`src/rtl/fifo_write_arbiter_pkg.sv`:
```
// Shared sizing constants and port-identifier type for the two-writer byte FIFO.
// Also holds the pure round-robin selection function used by the arbiter.
package fifo_pkg;

  localparam int unsigned FIFO_DEPTH  = 4;
  localparam int unsigned FIFO_DATA_W = 8;
  localparam int unsigned LEVEL_W     = $clog2(FIFO_DEPTH) + 1;

  typedef enum logic {
    PORT0 = 1'b0,
    PORT1 = 1'b1
  } port_e;

  // One-hot pick among two requesters; on contention the port that did not win last time goes.
  function automatic logic [1:0] rr_pick(input logic [1:0] req, input port_e last);
    logic [1:0] g;
    g = '0;
    case (req)
      2'b01:   g = 2'b01;
      2'b10:   g = 2'b10;
      2'b11:   g = (last == PORT1) ? 2'b01 : 2'b10;
      default: g = '0;
    endcase
    return g;
  endfunction

endpackage

```
`src/rtl/fifo_write_arbiter_rr_arbiter2.sv`:
```
// Two-request round-robin arbiter with its own last-grant history register.
// Grants nothing while reset is asserted or the enable is low.
module rr_arbiter2
  import fifo_pkg::*;
(
  input  logic       clk,
  input  logic       rst,
  input  logic       en,
  input  logic [1:0] req,
  output logic [1:0] gnt
);

  port_e last_q;
  port_e last_d;

  always_comb begin
    gnt    = '0;
    last_d = last_q;
    if (!rst && en) begin
      gnt = rr_pick(req, last_q);
      if (gnt[0]) begin
        last_d = PORT0;
      end else if (gnt[1]) begin
        last_d = PORT1;
      end
    end
  end

  // Reset history to port 1 so port 0 wins the first contention.
  always_ff @(posedge clk) begin
    if (rst) begin
      last_q <= PORT1;
    end else begin
      last_q <= last_d;
    end
  end

endmodule

```
`src/rtl/fifo_write_arbiter.sv`:
```
// Two-producer, one-consumer byte FIFO: round-robin write grant, storage, pointers and
// saturating occupancy, with the head entry presented on a valid/ready read port.
module fifo_write_arbiter
  import fifo_pkg::*;
#(
  parameter int unsigned DATA_W = FIFO_DATA_W,
  parameter int unsigned DEPTH  = FIFO_DEPTH
) (
  input  logic                     clk,
  input  logic                     rst,
  input  logic                     req0_valid,
  input  logic [DATA_W-1:0]        req0_data,
  output logic                     req0_ready,
  input  logic                     req1_valid,
  input  logic [DATA_W-1:0]        req1_data,
  output logic                     req1_ready,
  output logic                     rd_valid,
  output logic [DATA_W-1:0]        rd_data,
  input  logic                     rd_ready,
  output logic [$clog2(DEPTH):0]   level,
  output logic                     full,
  output logic                     empty
);

  localparam int unsigned PTR_W = $clog2(DEPTH);
  localparam int unsigned LVL_W = $clog2(DEPTH) + 1;

  logic [DATA_W-1:0] mem_q [DEPTH];
  logic [PTR_W-1:0]  wr_ptr_q, wr_ptr_d;
  logic [PTR_W-1:0]  rd_ptr_q, rd_ptr_d;
  logic [LVL_W-1:0]  level_q, level_d;
  logic [1:0]        gnt;
  logic              wr_fire;
  logic              rd_fire;
  logic [DATA_W-1:0] wr_data;

  // Full is taken from registered level, so a same-cycle read never frees a slot for a write.
  assign full  = (level_q == LVL_W'(DEPTH));
  assign empty = (level_q == '0);
  assign level = level_q;

  rr_arbiter2 u_arb (
    .clk (clk),
    .rst (rst),
    .en  (!full),
    .req ({req1_valid, req0_valid}),
    .gnt (gnt)
  );

  assign req0_ready = gnt[0];
  assign req1_ready = gnt[1];

  assign rd_valid = !empty;
  assign rd_data  = mem_q[rd_ptr_q];

  always_comb begin
    wr_fire  = |gnt;
    rd_fire  = rd_ready && !empty && !rst;
    wr_data  = gnt[1] ? req1_data : req0_data;
    wr_ptr_d = wr_fire ? wr_ptr_q + 1'b1 : wr_ptr_q;
    rd_ptr_d = rd_fire ? rd_ptr_q + 1'b1 : rd_ptr_q;
    level_d  = level_q;
    case ({wr_fire, rd_fire})
      2'b10: if (level_q != LVL_W'(DEPTH)) level_d = level_q + LVL_W'(1);
      2'b01: if (level_q != '0)            level_d = level_q - LVL_W'(1);
      default: level_d = level_q;
    endcase
  end

  always_ff @(posedge clk) begin
    if (rst) begin
      wr_ptr_q <= '0;
      rd_ptr_q <= '0;
      level_q  <= '0;
    end else begin
      wr_ptr_q <= wr_ptr_d;
      rd_ptr_q <= rd_ptr_d;
      level_q  <= level_d;
    end
  end

  always_ff @(posedge clk) begin
    if (wr_fire) begin
      mem_q[wr_ptr_q] <= wr_data;
    end
  end

  a_one_grant: assert property (@(posedge clk) !(req0_ready && req1_ready));
  a_level_max: assert property (@(posedge clk) disable iff (rst) level_q <= LVL_W'(DEPTH));

endmodule
```
`config.mk`:
```
export PLATFORM = ihp-sg13g2
export DESIGN_NAME = fifo_write_arbiter
export DESIGN_NICKNAME = d
export VERILOG_FILES = /design/src/rtl/fifo_write_arbiter_pkg.sv /design/src/rtl/fifo_write_arbiter_rr_arbiter2.sv /design/src/rtl/fifo_write_arbiter.sv
export SDC_FILE = /design/constraint.sdc
export NUM_CORES = 1
export LEC_CHECK = 0
export ABC_CLOCK_PERIOD_IN_PS = 1000
export BUFFER_PORTS_ARGS = -buffer_cell sg13g2_buf_2
export CELL_PAD_IN_SITES_DETAIL_PLACEMENT = 0
export CELL_PAD_IN_SITES_GLOBAL_PLACEMENT = 1
export CORE_ASPECT_RATIO = 0.7
export CORE_MARGIN = 22
export CORE_UTILIZATION = 35
export CTS_CLUSTER_SIZE = 6
export DETAILED_ROUTE_END_ITERATION = 8
export PLACE_DENSITY = 0.65
export SLEW_MARGIN = 20
export SYNTH_ARGS = -nofsm -noshare
export SYNTH_HDL_FRONTEND = slang
export SYNTH_SLANG_ARGS = --single-unit
```
`constraint.sdc`:
```
create_clock -name clk -period 1 [get_ports clk]
set_input_delay 0.1 -clock clk [delete_from_list [all_inputs] [get_ports clk]]
set_output_delay 0.1 -clock clk [all_outputs]
set_load 0.01 [all_outputs]
```
`ihp-sg13g2_excerpts/config.mk`:
```
# Some lines of ihp-sg13g2/config.mk
# A value set with ?= is a default, which the design's own settings replace.
export DONT_USE_CELLS += \
sg13g2_lgcp_1 \
sg13g2_sighold \
sg13g2_slgcp_1 \
sg13g2_dfrbp_2
export CORE_MARGIN ?= 17.5
export PLACE_DENSITY ?= 0.65
export MIN_ROUTING_LAYER    ?= Metal2
export MAX_ROUTING_LAYER    ?= Metal5
```
`ihp-sg13g2_excerpts/tech.lef`:
```
# Some lines of ihp-sg13g2/lef/sg13g2_tech.lef
LAYER Metal1
  TYPE ROUTING ;
  DIRECTION HORIZONTAL ;
  PITCH 0.42 ;
  WIDTH 0.16 ;
END Metal1
LAYER Metal2
  TYPE ROUTING ;
  DIRECTION VERTICAL ;
  PITCH 0.48 ;
  WIDTH 0.20 ;
END Metal2
LAYER Metal3
  TYPE ROUTING ;
  DIRECTION HORIZONTAL ;
  PITCH 0.42 ;
  WIDTH 0.20 ;
END Metal3
LAYER Metal4
  TYPE ROUTING ;
  DIRECTION VERTICAL ;
  PITCH 0.48 ;
  WIDTH 0.20 ;
END Metal4
LAYER Metal5
  TYPE ROUTING ;
  DIRECTION HORIZONTAL ;
  PITCH 0.42 ;
  WIDTH 0.20 ;
END Metal5
# Some lines of ihp-sg13g2/lef/sg13g2_stdcell.lef
SITE CoreSite
  CLASS CORE ;
  SIZE 0.48 BY 3.78 ;
END CoreSite
```
`ihp-sg13g2_excerpts/setRC.tcl`:
```
# Some lines of ihp-sg13g2/setRC.tcl
# Resistance in kohm and capacitance in pF, per um of wire. Final timing uses extracted values instead.
set_layer_rc -layer Metal2 -resistance 2.53519E-03 -capacitance 1.69121E-04
set_layer_rc -layer Metal3 -resistance 1.54329E-03 -capacitance 1.82832E-04
set_layer_rc -layer Metal4 -resistance 6.31424E-04 -capacitance 1.66454E-04
set_layer_rc -layer Metal5 -resistance 6.84051E-04 -capacitance 8.57431E-05
set_wire_rc -signal -resistance 2.07259E-03 -capacitance 1.73072E-04
set_wire_rc -clock -resistance 2.48603E-03 -capacitance 1.44812E-04
```
`ihp-sg13g2_excerpts/cells.lib`:
```
/* Parts of the Liberty data used for synthesis and timing (excerpt, values as in the source). It
   holds, for a selection of cell families, the type with the most instances after synthesis of the
   first run. It also covers part of the worst setup path after synthesis of the first run. Some of
   that path's arcs have their delay table, in full. The other tables are samples, cut to their
   first index points. Everything else is left out. */
/* ihp-sg13g2/lib/sg13g2_stdcell_typ_1p20V_25C.lib */
library (sg13g2_stdcell_typ_1p20V_25C) {
  delay_model : table_lookup;
  capacitive_load_unit (1,pf);
  leakage_power_unit : "1pW";
  time_unit : "1ns";
  voltage_unit : "1V";
  input_threshold_pct_fall : 50;
  input_threshold_pct_rise : 50;
  nom_temperature : 25;
  nom_voltage : 1.2;
  output_threshold_pct_fall : 50;
  output_threshold_pct_rise : 50;
  slew_lower_threshold_pct_fall : 20;
  slew_lower_threshold_pct_rise : 20;
  slew_upper_threshold_pct_fall : 80;
  slew_upper_threshold_pct_rise : 80;
  operating_conditions (sg13g2_stdcell_typ_1p20V_25C) {
    process : 1;
    temperature : 25;
    voltage : 1.2;
  }
  power_lut_template (POWER_7x7ds1) {
    variable_1 : input_transition_time;
    variable_2 : total_output_net_capacitance;
  }
  lu_table_template (TIMING_DELAY_7x7ds1) {
    variable_1 : input_net_transition;
    variable_2 : total_output_net_capacitance;
  }
  power_lut_template (passive_POWER_7x1ds1) {
    variable_1 : input_transition_time;
  }
  cell (sg13g2_buf_2) {
    area : 9.072;
    pin (X) {
      direction : "output";
      function : "A";
      timing () {
        related_pin : "A";
        timing_sense : positive_unate;
        timing_type : combinational;
        cell_rise (TIMING_DELAY_7x7ds1) {
          index_1 ("0.0186, 0.0966, 0.174, 0.3294, 0.6408, 1.263, 2.5074");
          index_2 ("0.001, 0.0468, 0.078, 0.1296, 0.216, 0.36, 0.6");
          values ( \
            "0.0560683, 0.126202, 0.169967, 0.241918, 0.362315, 0.562233, 0.895548", \
            "0.0935084, 0.164723, 0.20844, 0.280341, 0.400506, 0.601202, 0.934418", \
            "0.117733, 0.190429, 0.234213, 0.306203, 0.42641, 0.626761, 0.960431", \
            "0.152792, 0.229717, 0.272788, 0.344359, 0.46425, 0.664215, 0.997503", \
            "0.200937, 0.287749, 0.330368, 0.401223, 0.520785, 0.719891, 1.05289", \
            "0.26609, 0.368462, 0.411913, 0.48229, 0.601108, 0.800279, 1.13212", \
            "0.354724, 0.48041, 0.528316, 0.600564, 0.719995, 0.917843, 1.24889" \
          );
        }
      }
    }
    pin (A) {
      direction : "input";
      capacitance : 0.00261926;
      rise_capacitance : 0.002663;
      fall_capacitance : 0.00257552;
    }
  }
  cell (sg13g2_dfrbpq_1) {
    area : 48.9888;
    cell_leakage_power : 510.516;
    pin (Q) {
      direction : "output";
      function : "IQ";
    }
    pin (CLK) {
      direction : "input";
      capacitance : 0.00276968;
      rise_capacitance : 0.00296935;
      fall_capacitance : 0.00253673;
      internal_power () {
        rise_power (passive_POWER_7x1ds1) {
          index_1 ("0.0186, 0.0966, 0.174");
          values ( \
            "0.0110468, 0.0106605, 0.0106869" \
          );
        }
      }
    }
    pin (D) {
      direction : "input";
      capacitance : 0.00141962;
      rise_capacitance : 0.00140953;
      fall_capacitance : 0.00142972;
    }
    pin (RESET_B) {
      direction : "input";
      capacitance : 0.00508666;
      rise_capacitance : 0.00509659;
      fall_capacitance : 0.00507838;
    }
    ff (IQ,IQN) {
      clear : "RESET_B'";
      clocked_on : "CLK";
      next_state : "D";
    }
  }
  cell (sg13g2_inv_1) {
    area : 5.4432;
    cell_leakage_power : 63.0032;
    pin (Y) {
      direction : "output";
      function : "!(A)";
    }
    pin (A) {
      direction : "input";
      capacitance : 0.00286745;
      rise_capacitance : 0.0029192;
      fall_capacitance : 0.00281571;
    }
  }
  cell (sg13g2_mux2_1) {
    area : 18.144;
    cell_leakage_power : 246.339;
    pin (X) {
      direction : "output";
      function : "(!S*A0)+(S*A1)";
      timing () {
        related_pin : "A0";
        timing_sense : positive_unate;
        timing_type : combinational;
        cell_fall (TIMING_DELAY_7x7ds1) {
          index_1 ("0.0186, 0.0966, 0.174, 0.3294, 0.6408, 1.263, 2.5074");
          index_2 ("0.001, 0.0234, 0.039, 0.0648, 0.108, 0.18, 0.3");
          values ( \
            "0.0971854, 0.171616, 0.209093, 0.267538, 0.363944, 0.523848, 0.790087", \
            "0.128783, 0.204304, 0.241968, 0.300432, 0.396833, 0.557041, 0.823281", \
            "0.152721, 0.23051, 0.268471, 0.327405, 0.423886, 0.583899, 0.850116", \
            "0.188436, 0.271403, 0.310242, 0.369712, 0.466601, 0.626813, 0.893201", \
            "0.238917, 0.332161, 0.371955, 0.432103, 0.529344, 0.689808, 0.956511", \
            "0.307178, 0.415934, 0.45792, 0.520382, 0.617178, 0.778138, 1.04525", \
            "0.401057, 0.532151, 0.580746, 0.646987, 0.747363, 0.908586, 1.17439" \
          );
        }
      }
      internal_power () {
        related_pin : "S";
        rise_power (POWER_7x7ds1) {
          index_1 ("0.0186, 0.0966, 0.174");
          index_2 ("0.001, 0.0234, 0.039");
          values ( \
            "0.00907677, 0.00945737, 0.00948487", \
            "0.00898543, 0.00934673, 0.00940513", \
            "0.00895423, 0.00924473, 0.00930633" \
          );
        }
      }
    }
    pin (A0) {
      direction : "input";
      capacitance : 0.00278055;
      rise_capacitance : 0.00282301;
      fall_capacitance : 0.00273808;
    }
    pin (A1) {
      direction : "input";
      capacitance : 0.00288461;
      rise_capacitance : 0.0029269;
      fall_capacitance : 0.00284232;
    }
    pin (S) {
      direction : "input";
      capacitance : 0.00505031;
      rise_capacitance : 0.00509659;
      fall_capacitance : 0.00500403;
    }
  }
  cell (sg13g2_nand3b_1) {
    area : 12.7008;
    cell_leakage_power : 134.524;
    pin (Y) {
      direction : "output";
      function : "!(!A_N*B*C)";
    }
    pin (A_N) {
      direction : "input";
      capacitance : 0.00222256;
      rise_capacitance : 0.00225252;
      fall_capacitance : 0.00219259;
    }
    pin (B) {
      direction : "input";
      capacitance : 0.00297309;
      rise_capacitance : 0.00307879;
      fall_capacitance : 0.00286738;
    }
    pin (C) {
      direction : "input";
      capacitance : 0.00298984;
      rise_capacitance : 0.00311115;
      fall_capacitance : 0.00286853;
    }
  }
  cell (sg13g2_nor2_1) {
    area : 7.2576;
    cell_leakage_power : 82.9235;
    pin (Y) {
      direction : "output";
      function : "!(A+B)";
    }
    pin (A) {
      direction : "input";
      capacitance : 0.00304068;
      rise_capacitance : 0.00301218;
      fall_capacitance : 0.00306918;
    }
    pin (B) {
      direction : "input";
      capacitance : 0.00291906;
      rise_capacitance : 0.00299277;
      fall_capacitance : 0.00284534;
    }
  }
}
```
**After elaboration in Yosys (flattened, before gate mapping)**

Memory sizes are Yosys's and may differ from the RTL's. A register that Yosys moved wholly into a read port is not among the register bits.
Cells that the tools add are included.

- Register bits after elaboration: 8
- RAM bits: 32
- Input port bits: 21
- Output and inout port bits: 16
- Word-level logic and storage cells: 45
- Memories: 1

Memories:

| name | words | bits a word | rd ports | clocked after memory_dff | wr ports | RTL line | RTL |
|---|---|---|---|---|---|---|---|
| mem_q | 4 | 8 | 1 | 1 | 1 | fifo_write_arbiter.sv:28 | `logic [DATA_W-1:0] mem_q [DEPTH];` |

- Add/subtract/negate cells: 4
- Eq/ne operators: 9
- Multiplexer cells: 14
- Reductions and logical operators: 13

Operators with widths:

| kind | number |
|---|---|
| $mux W2 | 5 |
| $mux W8 | 1 |
| $eq A2 B2 Y1 const B | 3 |
| $mux W3 | 2 |
| $pmux W2 S3 | 1 |
| $pmux W3 S2 | 1 |
| $add A2 B1 Y2 const B | 2 |
| $eq A2 B1 Y1 const B | 2 |
| $mux W1 | 4 |
| $ne A2 B2 Y1 const B | 2 |
| $reduce_bool A2 Y1 | 2 |
| $add A3 B1 Y3 const B | 1 |
| $eq A3 B3 Y1 const B | 1 |
| $logic_and A1 B1 Y1 | 3 |
| $logic_not A1 Y1 | 3 |
| $logic_not A3 Y1 | 1 |
| $ne A3 B3 Y1 const B | 1 |
| $reduce_and A3 Y1 | 1 |
| $reduce_bool A3 Y1 | 1 |
| $sub A3 B1 Y3 const B | 1 |
| $reduce_and A2 Y1 | 1 |
| $reduce_or A2 Y1 | 1 |

**Logic depth before layout (Yosys ltp)**

Gate-level depths: netlist of the first run.

- Word-level depth: 9
- Depth in mapped cells: 6
- Mapped depth without buffers: 4

**Modules after synthesis**

From an unflattened synthesis of the first run, not the netlist that was laid out.

- Cell total of the unflattened synthesis: 149
- Area total of the unflattened synthesis: 3,730.4 um2

By module, submodules not included:

| module | times used | cells each | area an instance (um2) |
|---|---|---|---|
| fifo_write_arbiter | 1 | 138 | 3,585.3 |
| rr_arbiter2 | 1 | 11 | 145.1 |

**Least setup slack after synthesis of the first run**

Ideal clock, no wire load.

- Kind: register to register
- Start point: reg level_q[0], in the netlist level[0]
- End point: mem mem_q[0][0] in the netlist's numbering
- Library setup time: 0.122 ns
- Arrival time: 0.949 ns
- Slack: -0.071 ns
- Cell stages (with the launch flop): 6
- Buffers on the path: 1
- Period minus slack after synthesis: 1.071 ns
- Path through: dfrbpq_1 nor2_2 a221oi_1 buf_2 mux2_1 mux2_1

- Cells in the longest elaborated chain, start to end: 7
- Elaborated cells between the ends (all ways): 8
- Those cells by class: 1 x eq/ne; 4 x mux; 3 x reduce/logical

RTL lines:

| element | RTL line | RTL |
|---|---|---|
| from (decl) | fifo_write_arbiter.sv:31 | `logic [LVL_W-1:0] level_q, level_d;` |
| from (signal assigned) | fifo_write_arbiter.sv:78 | `level_q <= level_d;` |
| $eq A3 B3 Y1 * | fifo_write_arbiter.sv:38 | `assign full = (level_q == LVL_W'(DEPTH));` |
| $logic_not A1 Y1 * | fifo_write_arbiter.sv:45 | `.en (!full),` |
| $logic_and A1 B1 Y1 * | fifo_write_arbiter_rr_arbiter2.sv:19 | `if (!rst && en) begin` |
| $mux W2 * | fifo_write_arbiter_rr_arbiter2.sv:19 |  |
| net req1_ready | fifo_write_arbiter.sv:16 | `output logic req1_ready,` |
| $reduce_or A2 Y1 | fifo_write_arbiter.sv:57 | `wr_fire = \|gnt;` |
| $mux W1 | fifo_write_arbiter.sv:83 | `if (wr_fire) begin` |
| $mux W1 (not written as such) | fifo_write_arbiter.sv:84 | `mem_q[wr_ptr_q] <= wr_data;` |
| to (decl) | fifo_write_arbiter.sv:28 |  |

Mark *: on every way through the listed nets, which the timed path passes. The rest lies on a longest branch.

**Worst setup path in the final report of the first run**

- Start point: reg level_q[0], in the netlist level[0]
- End point: mem mem_q[2][4] in the netlist's numbering

- Cells in the longest elaborated chain, start to end: 7
- Elaborated cells between the ends (all ways): 8
- Those cells by class: 1 x eq/ne; 4 x mux; 3 x reduce/logical

RTL lines:

| element | RTL line |
|---|---|
| $eq A3 B3 Y1 * | fifo_write_arbiter.sv:38 |
| $logic_not A1 Y1 * | fifo_write_arbiter.sv:45 |
| $logic_and A1 B1 Y1 * | fifo_write_arbiter_rr_arbiter2.sv:19 |
| $mux W2 * | fifo_write_arbiter_rr_arbiter2.sv:19 |
| $reduce_or A2 Y1 | fifo_write_arbiter.sv:57 |
| $mux W1 | fifo_write_arbiter.sv:83 |
| $mux W1 (not written as such) | fifo_write_arbiter.sv:84 |

Every way passes the cells marked *; elsewhere a longest branch is shown, timed or not.

**Cells and area after synthesis of the first run, for the excerpt's cell types**

Cells by type:

| cell | number | total area (um2) |
|---|---|---|
| dfrbpq_1 | 42 | 2,057.5 |
| mux2_1 | 41 | 743.9 |
| nor2_1 | 8 | 58.1 |
| inv_1 | 6 | 32.7 |
| nand3b_1 | 5 | 63.5 |
| buf_2 | 2 | 18.1 |
| other types (19) | 43 | 687.7 |
| total | 147 | 3,661.5 |

**Cell delays on the worst setup path before layout of the first run**

Ideal clock, no wire load.

- Kind: register to register
- Clock arrival at the launching flip-flop: 0.0000 ns

Arc by arc:

| cell | timing arc | edges | input transition (ns) | load capacitance (pF) | cell delay (ns) |
|---|---|---|---|---|---|
| dfrbpq_1 | CLK->Q | rise->rise | 0.0000 | 0.0371 | 0.2504 |
| nor2_2 | A->Y | rise->fall | 0.1578 | 0.0084 | 0.0778 |
| a221oi_1 | B1->Y | fall->rise | 0.0501 | 0.0027 | 0.1212 |
| buf_2 | A->X | rise->rise | 0.1072 | 0.0538 | 0.1780 |
| mux2_1 | S->X | rise->fall | 0.1186 | 0.0110 | 0.2074 |
| mux2_1 | A0->X | fall->fall | 0.0572 | 0.0014 | 0.1142 |

- Arrival time: 0.9490 ns
- Required time: 0.8781 ns
- Slack: -0.0709 ns

==> results by stage, run 1 <==
Run status:
- The flow ran to the end, but the final reports show violations.
- The final reports fail on negative setup slack.

Floorplan:
- The die covers 21,540 um2.
- During I/O placement, the number of pins put on the boundary was 37.
- The die height is 129.6 um.
- The floorplan step set the die width to 166.3 um.
- The placeable core region is 10,140 um2.
- After floorplanning, the core was divided into 22 placement rows.
- The initial core utilization is 36.11%.
- The design received a total of 0 well taps at floorplan.

Place:
- Detailed placement ended at an HPWL of 4771 um.
- The count of input and output buffers is 36.
- Routability-driven placement finished with a final weighted congestion of 0.5111.
- The count of placed standard cells including taps is 237.

CTS:
- The clock passes through at most 2 buffers.
- CTS built an H-tree with a depth of 3.
- Hold repair after CTS inserted 0 buffers.
- Clock-pin slew was measured on the worst setup and hold paths at 50 ps.
- The worst-skew pair later-pin latency is 230 ps.
- Counting the buffers created by CTS gives 9.
- The root buffer cell chosen for the clock tree is buf_4.
- The clock drives 42 sinks.
- TritonCTS built the clock tree.

Setup path:
- The kind of start point of the critical path is a flop.
- The biggest cell delay along the critical path is 230 ps.
- Traced cell by cell, the critical path runs through nor2_2 -> a221oi_1 -> buf_1 -> mux2_1 -> mux2_1.
- The cell repeated most along the worst path is mux2_1.
- The master of the slowest instance on the critical path is mux2_1.
- The number of buffers and inverters on the critical path is 1.
- The sort of element at the end of the critical path is a flop.
- On the critical path the largest part of the delay comes from multiplexers.
- Of all nets on the critical path, the largest fanout is 4.
- The arrival time of data at the critical path endpoint is 1200 ps.
- The worst setup path is of the flop to flop kind.
- The required arrival time at the worst endpoint is 1110 ps.

Timing:
- The final-report hold violation count came to 0.
- Setup violations remaining at the end of the flow were counted as 35.
- The clock period minus final worst setup slack is 1087 ps.
- The final critical path takes up 108.7% of the cycle.
- Across all setup checks in the final design, the least slack found is -87.29 ps.
- The timing-limited maximum frequency is 919.7 MHz.
- Setup repair after global routing could not meet its margin everywhere.
- Adding up every negative setup slack in the final design gives -2596 ps.
- Between clock sinks in the finished design, the worst skew comes to 5.541 ps.
- The max-fanout violation count is 0.
- The max-slew violation count came to 0.
- The tightest hold path in the finished design has a slack of 139.1 ps.
- Measured against its own limit, the worst slew margin works out to 91.30%.
- The actual transition at the worst max-transition pin is 218.2 ps.

Final layout:
- The commonest non-fill, non-tap cell in the layout is tiehi.
- The total inserted antenna cells is 0.
- The library cells used most frequently in the layout, excluding fill and tap cells, are tiehi, dfrbpq_1, buf_2.
- Once layout is complete, the cells apart from fillers number 255.
- The net count of the finished layout is 271.
- The final core utilization is 45.49%.
- The fraction of layout cells with a size suffix above 1 is 25.10%.
- The signed area change from the synthesized netlist to the final layout is 25.97%.

GRT:
- The first global-routing pass estimated 9864 um of wire.
- The leftover overflow at the end of global routing is 0.
- Global routing used 4.319% of the available tracks.
- The number of global-route vias before repair is 1,520.
- Entering global routing, the biggest net connects 9 pins.
- The number of antenna violations at the first check in global routing is 0.

Routing:
- The total via count after detailed routing is 1,305.
- The detailed-route wire length is 6286 um.
- After detailed routing, the number of vias per cell comes to 5.118.
- The sum of Metal3 wire segment lengths after detailed routing is 3041 um.
- After detailed routing, no signal wire sits above Metal4.
- In the final routing, the length of wire on Metal2 measures 3232 um.
- The count of TritonRoute iterations in the first routing pass is 4.
- Detailed routing placed a total of 12 um of wire on Metal4.
- The number of DRC markers after the initial detailed-route iteration is 61.
- For this run, design rule violations remaining after detail routing come to 0.
- The number of nets still failing antenna checks after routing is 0.
- Dividing the detail-routed wire length by the instance count gives 24.65 um.

Power:
- In this run the static leakage power is 368.7 nW.
- For this design the ratio of total power to cell area is 1018 nW/um2.
- Summing internal, switching and leakage power gives 4.696 mW.
- The worst-case IR drop observed on VDD is 12.27 mV.

Logic synthesis:
- In this run the biggest area consumer among cell types represents 56.19% of the synthesized area.
- The number of synthesized register bits is 42.
- The count of mapped cells out of synthesis is 147.
- The cell area after synthesis is 3661 um2.
- For this run, the register share of the synthesized area comes to 56.19%.
- The number of distinct library cell variants in the gate-level netlist after synthesis is 25.
- Ranked by total cell area, the synthesized netlist is headed by dfrbpq_1, mux2_1, mux4_1.
- Dividing the synthesized area by the synthesized cell count gives 24.91 um2.
- Of all cell types, the one taking the most synthesized area is dfrbpq_1.
- The synthesis warning total is 1.

Run:
- The number of violations of the max-capacitance limit is 0.

Worst hold path:
- The tightest min-delay check is of the input port to flop type.
-- Yosys cell counts --
| master | number |
|---|---|
| nor4_1 | 1 |
| or3_1 | 1 |
| a221oi_1 | 2 |
| buf_1 | 3 |
| nand2_1 | 1 |
| tiehi | 1 |
| nand2b_1 | 2 |
| dfrbpq_1 | 42 |
| xor2_1 | 3 |
| buf_2 | 2 |
| o21ai_1 | 2 |
| xnor2_1 | 1 |
| a21o_1 | 2 |
| a21oi_1 | 4 |
| mux2_1 | 41 |
| nor2_2 | 1 |
| nor2_1 | 8 |
| nor3_1 | 1 |
| nand3_1 | 4 |
| and4_1 | 1 |
| nand3b_1 | 5 |
| mux4_1 | 8 |
| and2_1 | 1 |
| buf_4 | 4 |
| inv_1 | 6 |
-- sequential cells by signal, indices dropped and copies added (netlist names), named ones only --
register,flops
level,3
mem_q,32
rd_ptr_q,2
u_arb.last_q,1
wr_ptr_q,2
-- layer usage --
metal | vias up | GRT usage, %
Metal4 | 0 | 0
Metal1 | 744 | -
Metal5 | - | 0
Metal2 | 557 | 10.13
Metal3 | 4 | 7.509
-- cell type report --
type                            instances  area, um2
Sequential cell                        42       2065
Clock inverter                          6      32.66
Multi-Input combinational cell         89       1484
Clock buffer                           10      137.9
Fill cell                             596       5527
Timing Repair Buffer                   60      555.2
Tie cell                               42      304.8
Inverter                                6      32.66
-- logic make-up (layout without fill, tap and decap cells) --
kind of cell,Yosys count,in the layout,synth area share (%)
XOR/XNOR,4,4,1.586
AND/OR/NAND/NOR,26,26,6.838
other,1,42,0.1982
multiplexers,49,49,28.64
flip-flops,42,42,56.19
AO/OA/AOI/OAI,10,10,2.973
buffers and inverters,15,82,3.568
-- path summary, 6_finish.rpt --
kind,end,slack (ps),cells past startpoint,from
setup / recovery,mem_q[2][4],-90,5,level[0]
hold / removal,rd_ptr_q[1],140,3,rst
setup reg to reg,mem_q[2][4],-90,5,level[0]
hold reg to reg,mem_q[0][5],320,1,mem_q[0][5]
-- tightest hold or removal path, stage by stage --
cell and delay, ps:
buf_2 60, buf_1 120, nor2_1 60
-- power breakdown --
part	switching [mW]	internal [mW]
clock	0.401	0.360
sequential	0.160	2.87
combinational	0.322	0.577
total	0.884	3.81
-- timing repair --
action | in CTS | in global routing
setup endpoints to repair | 44 | 47
setup buffers | 2 | 2
gates resized for setup | 5 | 5
pin swaps | 3 | 1
endpoints found under the hold margin | 0 | 0
-- per-stage QoR --
stage | setup slack (ps) | instance area (um2)
after CTS | -118.2 | 4596
after global placement | -63.48 | 4396
final | -87.29 | 4612
after global routing | -184.1 | 4612
after detailed placement | -110.8 | 4396
after floorplan | 5.302 | 3968
Power figures use the tool's default switching activity.
==> run 2: changes to the inputs <==
--- a/config.mk
+++ b/config.mk
@@ -14,6 +14,7 @@
 export CORE_UTILIZATION = 35
 export CTS_CLUSTER_SIZE = 6
 export DETAILED_ROUTE_END_ITERATION = 8
+export MAX_ROUTING_LAYER = Metal4
 export PLACE_DENSITY = 0.65
 export SLEW_MARGIN = 20
 export SYNTH_ARGS = -nofsm -noshare
==> run 2 against run 1 <==
  * The run still ends with negative setup slack unresolved
  * Utilization did not move
  * Sequential power barely moved
  * Register-to-register slack barely moved
  * Non-clock buffer count did not move
  * First-iteration DRC count fell by 16%
  * Clock-buffer cell count did not move
  * Global-route usage rose by 1.8 points
  * Setup slack improved by 3.1 ps
  * Largest power group unchanged
  * Critical endpoint unchanged
  * Fmax rose by 0.29%
  * Clock skew barely moved
  * Routed wire length rose by 0.16%
  * Final area did not move
==> results by stage, run 2 (synthesis results as in run 1) <==
CTS:
- Clock-pin slew was measured on the worst setup and hold paths at 50 ps.
- The clock drives 42 sinks.
- The clock tree from TritonCTS is done.
- The maximum buffer depth of the clock tree is 2.
- The number of levels in the clock H-tree is 3.
- The total clock buffers created by CTS is 9.
- The cts-stage hold buffer count is 0.
- The worst-skew pair later-pin latency is 230 ps.
- The tree is rooted in a buf_4.

Timing:
- The final period utilization is 108.4%.
- The actual transition at the worst max-transition pin is 212.7 ps.
- The clock period minus final worst setup slack is 1084 ps.
- The max-fanout violation count came to 0.
- Static timing analysis puts the maximum clock frequency at 922.4 MHz.
- The max-slew violation count is 0.
- Once routing completed, OpenROAD measured the worst setup slack at -84.15 ps.
- Setup violations remaining at the end of the flow were counted as 35.
- Setup repair after global routing could not meet its margin everywhere.
- The final-report hold violation count is 0.
- In the final timing run, aggregate negative setup slack is -2436 ps.
- The worst pin sits at a relative slew slack of 91.52%.
- Across the routed clock network, the largest skew measured is 5.596 ps.

Setup path:
- The biggest cell delay along the critical path is 230 ps.
- The launching point of the worst reg2reg path is level[0].
- The number of buffer and inverter instances along the worst setup path is 1.
- The slowest stage of the critical path is the mux2_1 cell.
- The required arrival time at the worst endpoint is 1110 ps.
- The worst register-to-register path has a depth of 5.
- The kind of critical path is flop to flop.
- The signal on the critical path passes through nor2_2 -> a221oi_1 -> buf_1 -> mux2_1 -> mux2_1.
- STA classifies the critical path endpoint as a flop.
- The arrival time of data at the critical path endpoint is 1200 ps.
- The setup check on the worst reg-to-reg path leaves a slack of -80 ps.
- The kind of cell with the highest combined delay on the critical path is multiplexers.
- The endpoint identified for the worst register-to-register timing path is mem_q[2][4].
- The worst setup path is launched from a flop.
- Of all nets on the critical path, the largest fanout is 4.
- The cell repeated most along the worst path is mux2_1.

Routing:
- The average routed wire per standard cell is 24.69 um.
- Once detail routing completed, the nets flagged for antenna violations numbered 0.
- The detailed-route wire length is 6296 um.
- The DRC violation count after routing is 0.
- The total via count after detailed routing is 1,303.
- After the first detailed-routing iteration, the DRC count stood at 51.
- The first TritonRoute pass finished after 4 iterations.
- The ratio of routed vias to standard cells is 5.110.

GRT:
- The number of global-route vias before repair is 1,521.
- The first global-routing pass estimated 9900 um of wire.
- Entering global routing, the biggest net connects 9 pins.
- The number of antenna violations at the first check in global routing is 0.
- The global-route total usage across every layer is 6.090%.
- The leftover overflow at the end of global routing is 0.

Place:
- The wire-length estimate of the detail-placed layout is 4771 um.
- The count of input and output buffers is 36.
- The placed instances occupy a cell area of 4396 um2.
- Routability-driven placement finished with a final weighted congestion of 0.6345.

Floorplan:
- The number of rows created at floorplan is 22.
- Across the placement rows, the number of tap cells is 0.
- The horizontal extent of the die is 166.3 um.
- The top-level port count is 37.
- In this run the vertical extent of the chip is 129.6 um.
- The floorplan step defined a die boundary enclosing 21,540 um2.
- The initial core utilization is 36.11%.
- The core region is 10,140 um2.

Run status:
- The run finished, with violations left.
- The checks that failed: negative setup slack.

Final layout:
- The multi-input combinational cells in the finished layout cover a total of 1484 um2.
- The register name with the most flops is mem_q.
- Leaving out fill and tap cells, the most frequent cell in the layout is tiehi.
- The finished cells cover 4612 um2.
- The fraction of layout cells with a size suffix above 1 is 25.10%.
- Cells fill 45.49% of the core in the end.
- The final layout contains 271 nets.
- The total inserted antenna cells is 0.
- The library cells used most frequently in the layout, excluding fill and tap cells, are tiehi, dfrbpq_1, buf_2.
- The sequential cells in the finished layout cover a total of 2065 um2.
- The number of inserted filler cells in the final layout is 596.
- The signed area change from the synthesized netlist to the final layout is 25.97%.
- The register with the most flip-flops in the layout has 32 of them.

Power:
- Summed over all cells, the static leakage comes to 368.7 nW.
- The switching share of power is 18.83%.
- Summed over all nets, the switching power comes to 0.8846 mW.
- The proportion of power drawn by combinational gates is 19.2%.
- The share of total power dissipated in the clock network is 16.2%.
- In this run, flip-flops and latches consume 64.6% of the power.
- The power density normalized to cell area is 1018 nW/um2.
- The internal power of the cells totals 3.812 mW.
- The maximum vdd drop is 12.32 mV.

Worst hold path:
- Along the worst hold path, the cell count comes to 3.
- The endpoint with the worst hold slack is rd_ptr_q[1].
- The hold path startpoint is rst.
- The path class of the tightest hold or removal check is input port to flop.

Run:
- The number of violations of the max-capacitance limit is 0.
run 2: cell counts in the layout (fill, tap and decap cells not counted):
Identical to the previous run, type by type.
run 2: metrics by stage:
step / setup slack, ps / power [mW] / hold slack [ps] / instances
3_5_place_dp: -110.8 / 3.967 / 311.0 / 237
6_report: -84.15 / 4.697 / 139.5 / 255
2_1_floorplan: 5.302 / 3.638 / 275.5 / 188
4_1_cts: -118.2 / 4.748 / 128.5 / 254
3_3_place_gp: -63.48 / 3.957 / 308.6 / 237
5_1_grt: -184.1 / 4.906 / 143.2 / 255
run 2: worst max-delay path by stage:
stage,from,endpoint,slack [ps],cells past startpoint
floorplan,level[0],mem_q[0][0],5,5
global placement,rst,mem_q[1][6],-60,7
detailed placement,level[0],mem_q[0][1],-110,5
CTS,level[0],mem_q[0][1],-120,5
global route,level[0],mem_q[3][0],-180,5
finish,level[0],mem_q[2][4],-80,5
run 2: power by group through the flow:
stage | clock network (mW) | registers, mW | logic (mW)
after floorplan | 0 | 3.02 | 0.622
after global placement | 0 | 3.06 | 0.892
after detailed placement | 0 | 3.07 | 0.896
after CTS | 0.790 | 3.05 | 0.912
after global routing | 0.847 | 3.08 | 0.983
final | 0.761 | 3.04 | 0.901
run 2: worst min-delay path: cells and delay by family:
kind,cells,cell delay (ps)
AND/OR/NAND/NOR,1,60
buffers and inverters,2,180
run 2: layout make-up:
class                      count  area share, %
multi-input combinational     89          32.18
inverter                       6         0.7081
clock inverter                 6         0.7081
sequential                    42          44.77
tie                           42          6.609
timing repair buffer          60          12.04
clock buffer                  10          2.990
run 2: layer usage:
metal	GRT usage, %	vias up	wire [um]
Metal1	-	743	-
Metal2	10.27	552	3141
Metal3	7.462	8	3048
Metal4	0	0	105
Metal5	-	-	0
run 2: what timing repair did:
action                     4_1_cts  5_1_grt
setup endpoints to repair       44       47
pin swaps                        3        1
gates resized for setup          5        5
hold endpoints to repair         0        0
setup buffers                    2        2
==> run 3: changes to the inputs <==
--- a/config.mk
+++ b/config.mk
@@ -11,11 +11,12 @@
 export CELL_PAD_IN_SITES_GLOBAL_PLACEMENT = 1
 export CORE_ASPECT_RATIO = 0.7
 export CORE_MARGIN = 22
-export CORE_UTILIZATION = 35
+export CORE_UTILIZATION = 42
 export CTS_CLUSTER_SIZE = 6
 export DETAILED_ROUTE_END_ITERATION = 8
 export MAX_ROUTING_LAYER = Metal4
-export PLACE_DENSITY = 0.65
+export PLACE_DENSITY = 0.76
+export SETUP_SLACK_MARGIN = 0.2
 export SLEW_MARGIN = 20
 export SYNTH_ARGS = -nofsm -noshare
 export SYNTH_HDL_FRONTEND = slang
==> constraint.sdc (replaced) <==
create_clock -name clk -period 1 [get_ports clk]
set_input_delay 0.1 -clock clk [delete_from_list [all_inputs] [get_ports clk]]
set_output_delay 0.1 -clock clk [all_outputs]
set_load 0.005 [all_outputs]
==> run 3 against run 2 <==
  * The run still ends with negative setup slack unresolved
  * Hold slack got worse by 25 ps
  * Sequential power about the same
  * Clock-buffer cell count unchanged
  * Setup slack improved by 18 ps
  * Via count increased by 8.1%
  * Largest cell class unchanged
  * Critical endpoint is now mem_q[3][6]
==> results by stage, run 3 (synthesis results as in run 1) <==
Timing:
- Setup slack on the critical path of the routed design comes to -66.00 ps.
- The max-slew headroom at the worst pin is 93.04%.
- For the final database, setup skew stands at 3.991 ps.
- Derived from the worst setup path, the maximum achievable clock frequency is 938.1 MHz.
- The tightest hold path in the finished design has a slack of 114.3 ps.
- Counting I/O delays and the setup requirement, the final critical path takes 1066 ps.
- The actual transition at the worst max-transition pin is 174.5 ps.
- Setup violations remaining at the end of the flow were counted as 36.
- The max-fanout violation count was 0.
- Setup repair after global routing could not meet its margin everywhere.
- The max-slew violation count came to 0.
- The final period utilization is 106.6%.
- The final-report hold violation count is 0.

Power:
- In this run the power density over the cells is 992.6 nW/um2.
- The sequential share of power is 64.2%.
- Of the total power, the share spent switching nets is 18.66%.
- The leakage power total is 253.8 nW.
- In this run the power spent charging and discharging nets is 0.8860 mW.
- The design draws 4.747 mW.
- Combinational cells account for 19.9% of the total power.
- Internal power comes to 3.861 mW.
- VDD sags by at most 6.651 mV.
- The proportion of power drawn by the clock network is 15.9%.

Place:
- The global placer's final weighted congestion is 0.5926.
- Counting tap cells, the placed design contains a total of 233 instances.
- The count of input and output buffers is 36.
- The post-DP HPWL is 5129 um.
- The placed instances occupy a cell area of 4387 um2.

Run status:
- The checks that failed: negative setup slack.
- The run finished, with violations left.

Final layout:
- The commonest non-fill, non-tap cell in the layout is buf_2.
- The register with the most flip-flops in the layout has 32 of them.
- The total inserted antenna cells is 0.
- Once layout is complete, the utilization of the core stands at 56.81%.
- The final standard cell count with taps included and fillers excluded is 267.
- The top cell types in the final layout, fill and taps aside, are buf_2, tiehi, dfrbpq_1.
- From synthesis to final layout, the design area changed by 30.62%.
- At the end of the flow, the number of nets in the layout was 283.
- Cells with a size suffix above 1 make up 28.84% of the layout.
- The area of all placed cells without fillers is 4783 um2.
- The register name with the most flops is mem_q.

CTS:
- The clock-pin slew reported for the worst setup and hold paths after clock tree synthesis is 40 ps.
- The total clock buffers created by CTS is 9.
- The clock net in this run drives a total of 42 sinks.
- The number of levels in the clock H-tree is 3.
- The maximum buffer depth of the clock tree is 2.
- The clock tree from TritonCTS is done.
- Clock tree synthesis selected as its root buffer the cell buf_4.
- Buffers inserted to repair hold after CTS numbered 0.
- The worst-skew pair later-pin latency is 230 ps.

Setup path:
- The arrival time of data at the critical path endpoint is 1180 ps.
- The endpoint of the worst register-to-register path is mem_q[3][6].
- The launching point of the worst reg2reg path is level[0].
- The highest fanout seen on the critical path is 7.
- The critical path launch point is level[0].
- The kind of critical path is flop to flop.
- The kind of start point of the critical path is a flop.
- For the worst setup path, the data required time is 1110 ps.
- The kind of cell with the highest combined delay on the critical path is multiplexers.
- Measured in cells, the most critical reg-to-reg path has a length of 5.
- The sort of element at the end of the critical path is a flop.
- Following the worst setup path forward leads to its endpoint at mem_q[3][6].
- The path length in cells of the critical path is 5.
- The setup check on the worst reg-to-reg path leaves a slack of -70 ps.
- The biggest cell delay along the critical path is 220 ps.
- The master of the slowest instance on the critical path is mux2_2.
- The signal on the critical path passes through nor2_2 -> a221oi_1 -> buf_4 -> mux2_2 -> mux2_1.
- Together, buffers and inverters on the worst path number 1.

Routing:
- The count of TritonRoute iterations in the first routing pass is 4.
- In the detailed route, the total length drawn on Metal3 is 2891 um.
- In the routed layout, each cell is associated on average with a via count of 5.273.
- The count of nets left with antenna violations once routing finished came out at 0.
- The number of DRC markers after the initial detailed-route iteration is 41.
- For this block, the routed nets add up to 6889 um of wire.
- For this run, design rule violations remaining after detail routing come to 0.
- Detailed routing inserted a total of 1,408 vias.
- In the final routing, the length of wire on Metal2 measures 3857 um.
- After detailed routing, the Metal4 layer carries 141 um of wire.
- The average routed wire per standard cell is 25.80 um.

Floorplan:
- The initial core utilization is 43.49%.
- 37 I/O pins were placed.
- The die height is 122.1 um.
- The tap cell count is 0.
- The horizontal extent of the die is 155.6 um.
- The number of rows created at floorplan is 20.
- The floorplan step defined a die boundary enclosing 19,000 um2.
- In this run the standard cell core region covers 8419 um2.

GRT:
- The number of antenna violations at the first check in global routing is 0.
- The number of global-route vias before repair is 1,553.
- The global-route total usage across every layer is 7.271%.
- The first-pass GRT wire length is 10,430 um.
- The leftover overflow at the end of global routing is 0.
- The largest net degree at the start of global routing is 9.

Worst hold path:
- The type of the tightest min-delay check is input port to flop.

Run:
- The number of violations of the max-capacitance limit is 0.
-- run 3: final cells by class --
class	instances	area, um2
clock buffers	10	137.9
clock inverters	6	32.66
fillers	446	3636
inverters	6	32.66
multi-input cells	89	1510
flip-flops and latches	42	2067
tie cells	42	304.8
repair buffers	72	698.5
-- run 3: how the worst min path moves through the flow --
stage | startpoint | slack, ps | endpoint | cells after the start
global placement | mem_q[2][6] | 310 | mem_q[2][6] | 1
finish | rst | 110 | level[1] | 3
floorplan | req0_valid | 270 | req0_ready | 2
detailed placement | mem_q[1][7] | 310 | mem_q[1][7] | 1
global route | rst | 100 | level[1] | 3
CTS | rst | 100 | level[1] | 3
-- run 3: per-layer routing --
layer / vias to the layer above / share of wire [%] / GRT usage [%]
Metal5: - / 0 / -
Metal3: 19 / 42 / 8.210
Metal1: 768 / - / -
Metal4: 0 / 2.0 / 0
Metal2: 621 / 56 / 13.26
-- run 3: per-stage QoR --
stage / setup WS (ps) / TNS (ps)
3_5_place_dp: -75.78 / -1377
2_1_floorplan: 24.65 / 0
5_1_grt: -150.3 / -4710
3_3_place_gp: -43.61 / -843.8
6_report: -66.00 / -1569
4_1_cts: -83.21 / -1813
-- run 3: power by group through the flow --
stage | logic [mW] | registers, mW | clock network [mW]
after floorplan | 0.594 | 3.01 | 0
after global placement | 0.848 | 3.05 | 0
after detailed placement | 0.870 | 3.07 | 0
after CTS | 0.905 | 3.05 | 0.771
after global routing | 1.02 | 3.07 | 0.837
final | 0.946 | 3.05 | 0.756
-- run 3: worst reg2reg max path: cells and delay by family (launching register included) --
family	cells	stage delay [ps]
buffers and inverters	1	190
and+or+nand+nor	1	40
muxes	2	350
AOI/OAI and AO/OA	1	170
DFF	1	190
-- run 3: repair_timing --
item | in CTS | in global routing
gates resized for setup | 6 | 13
setup endpoints to repair | 52 | 56
pin swaps | 4 | 5
endpoints found under the hold margin | 0 | 0
setup buffers | 14 | 4
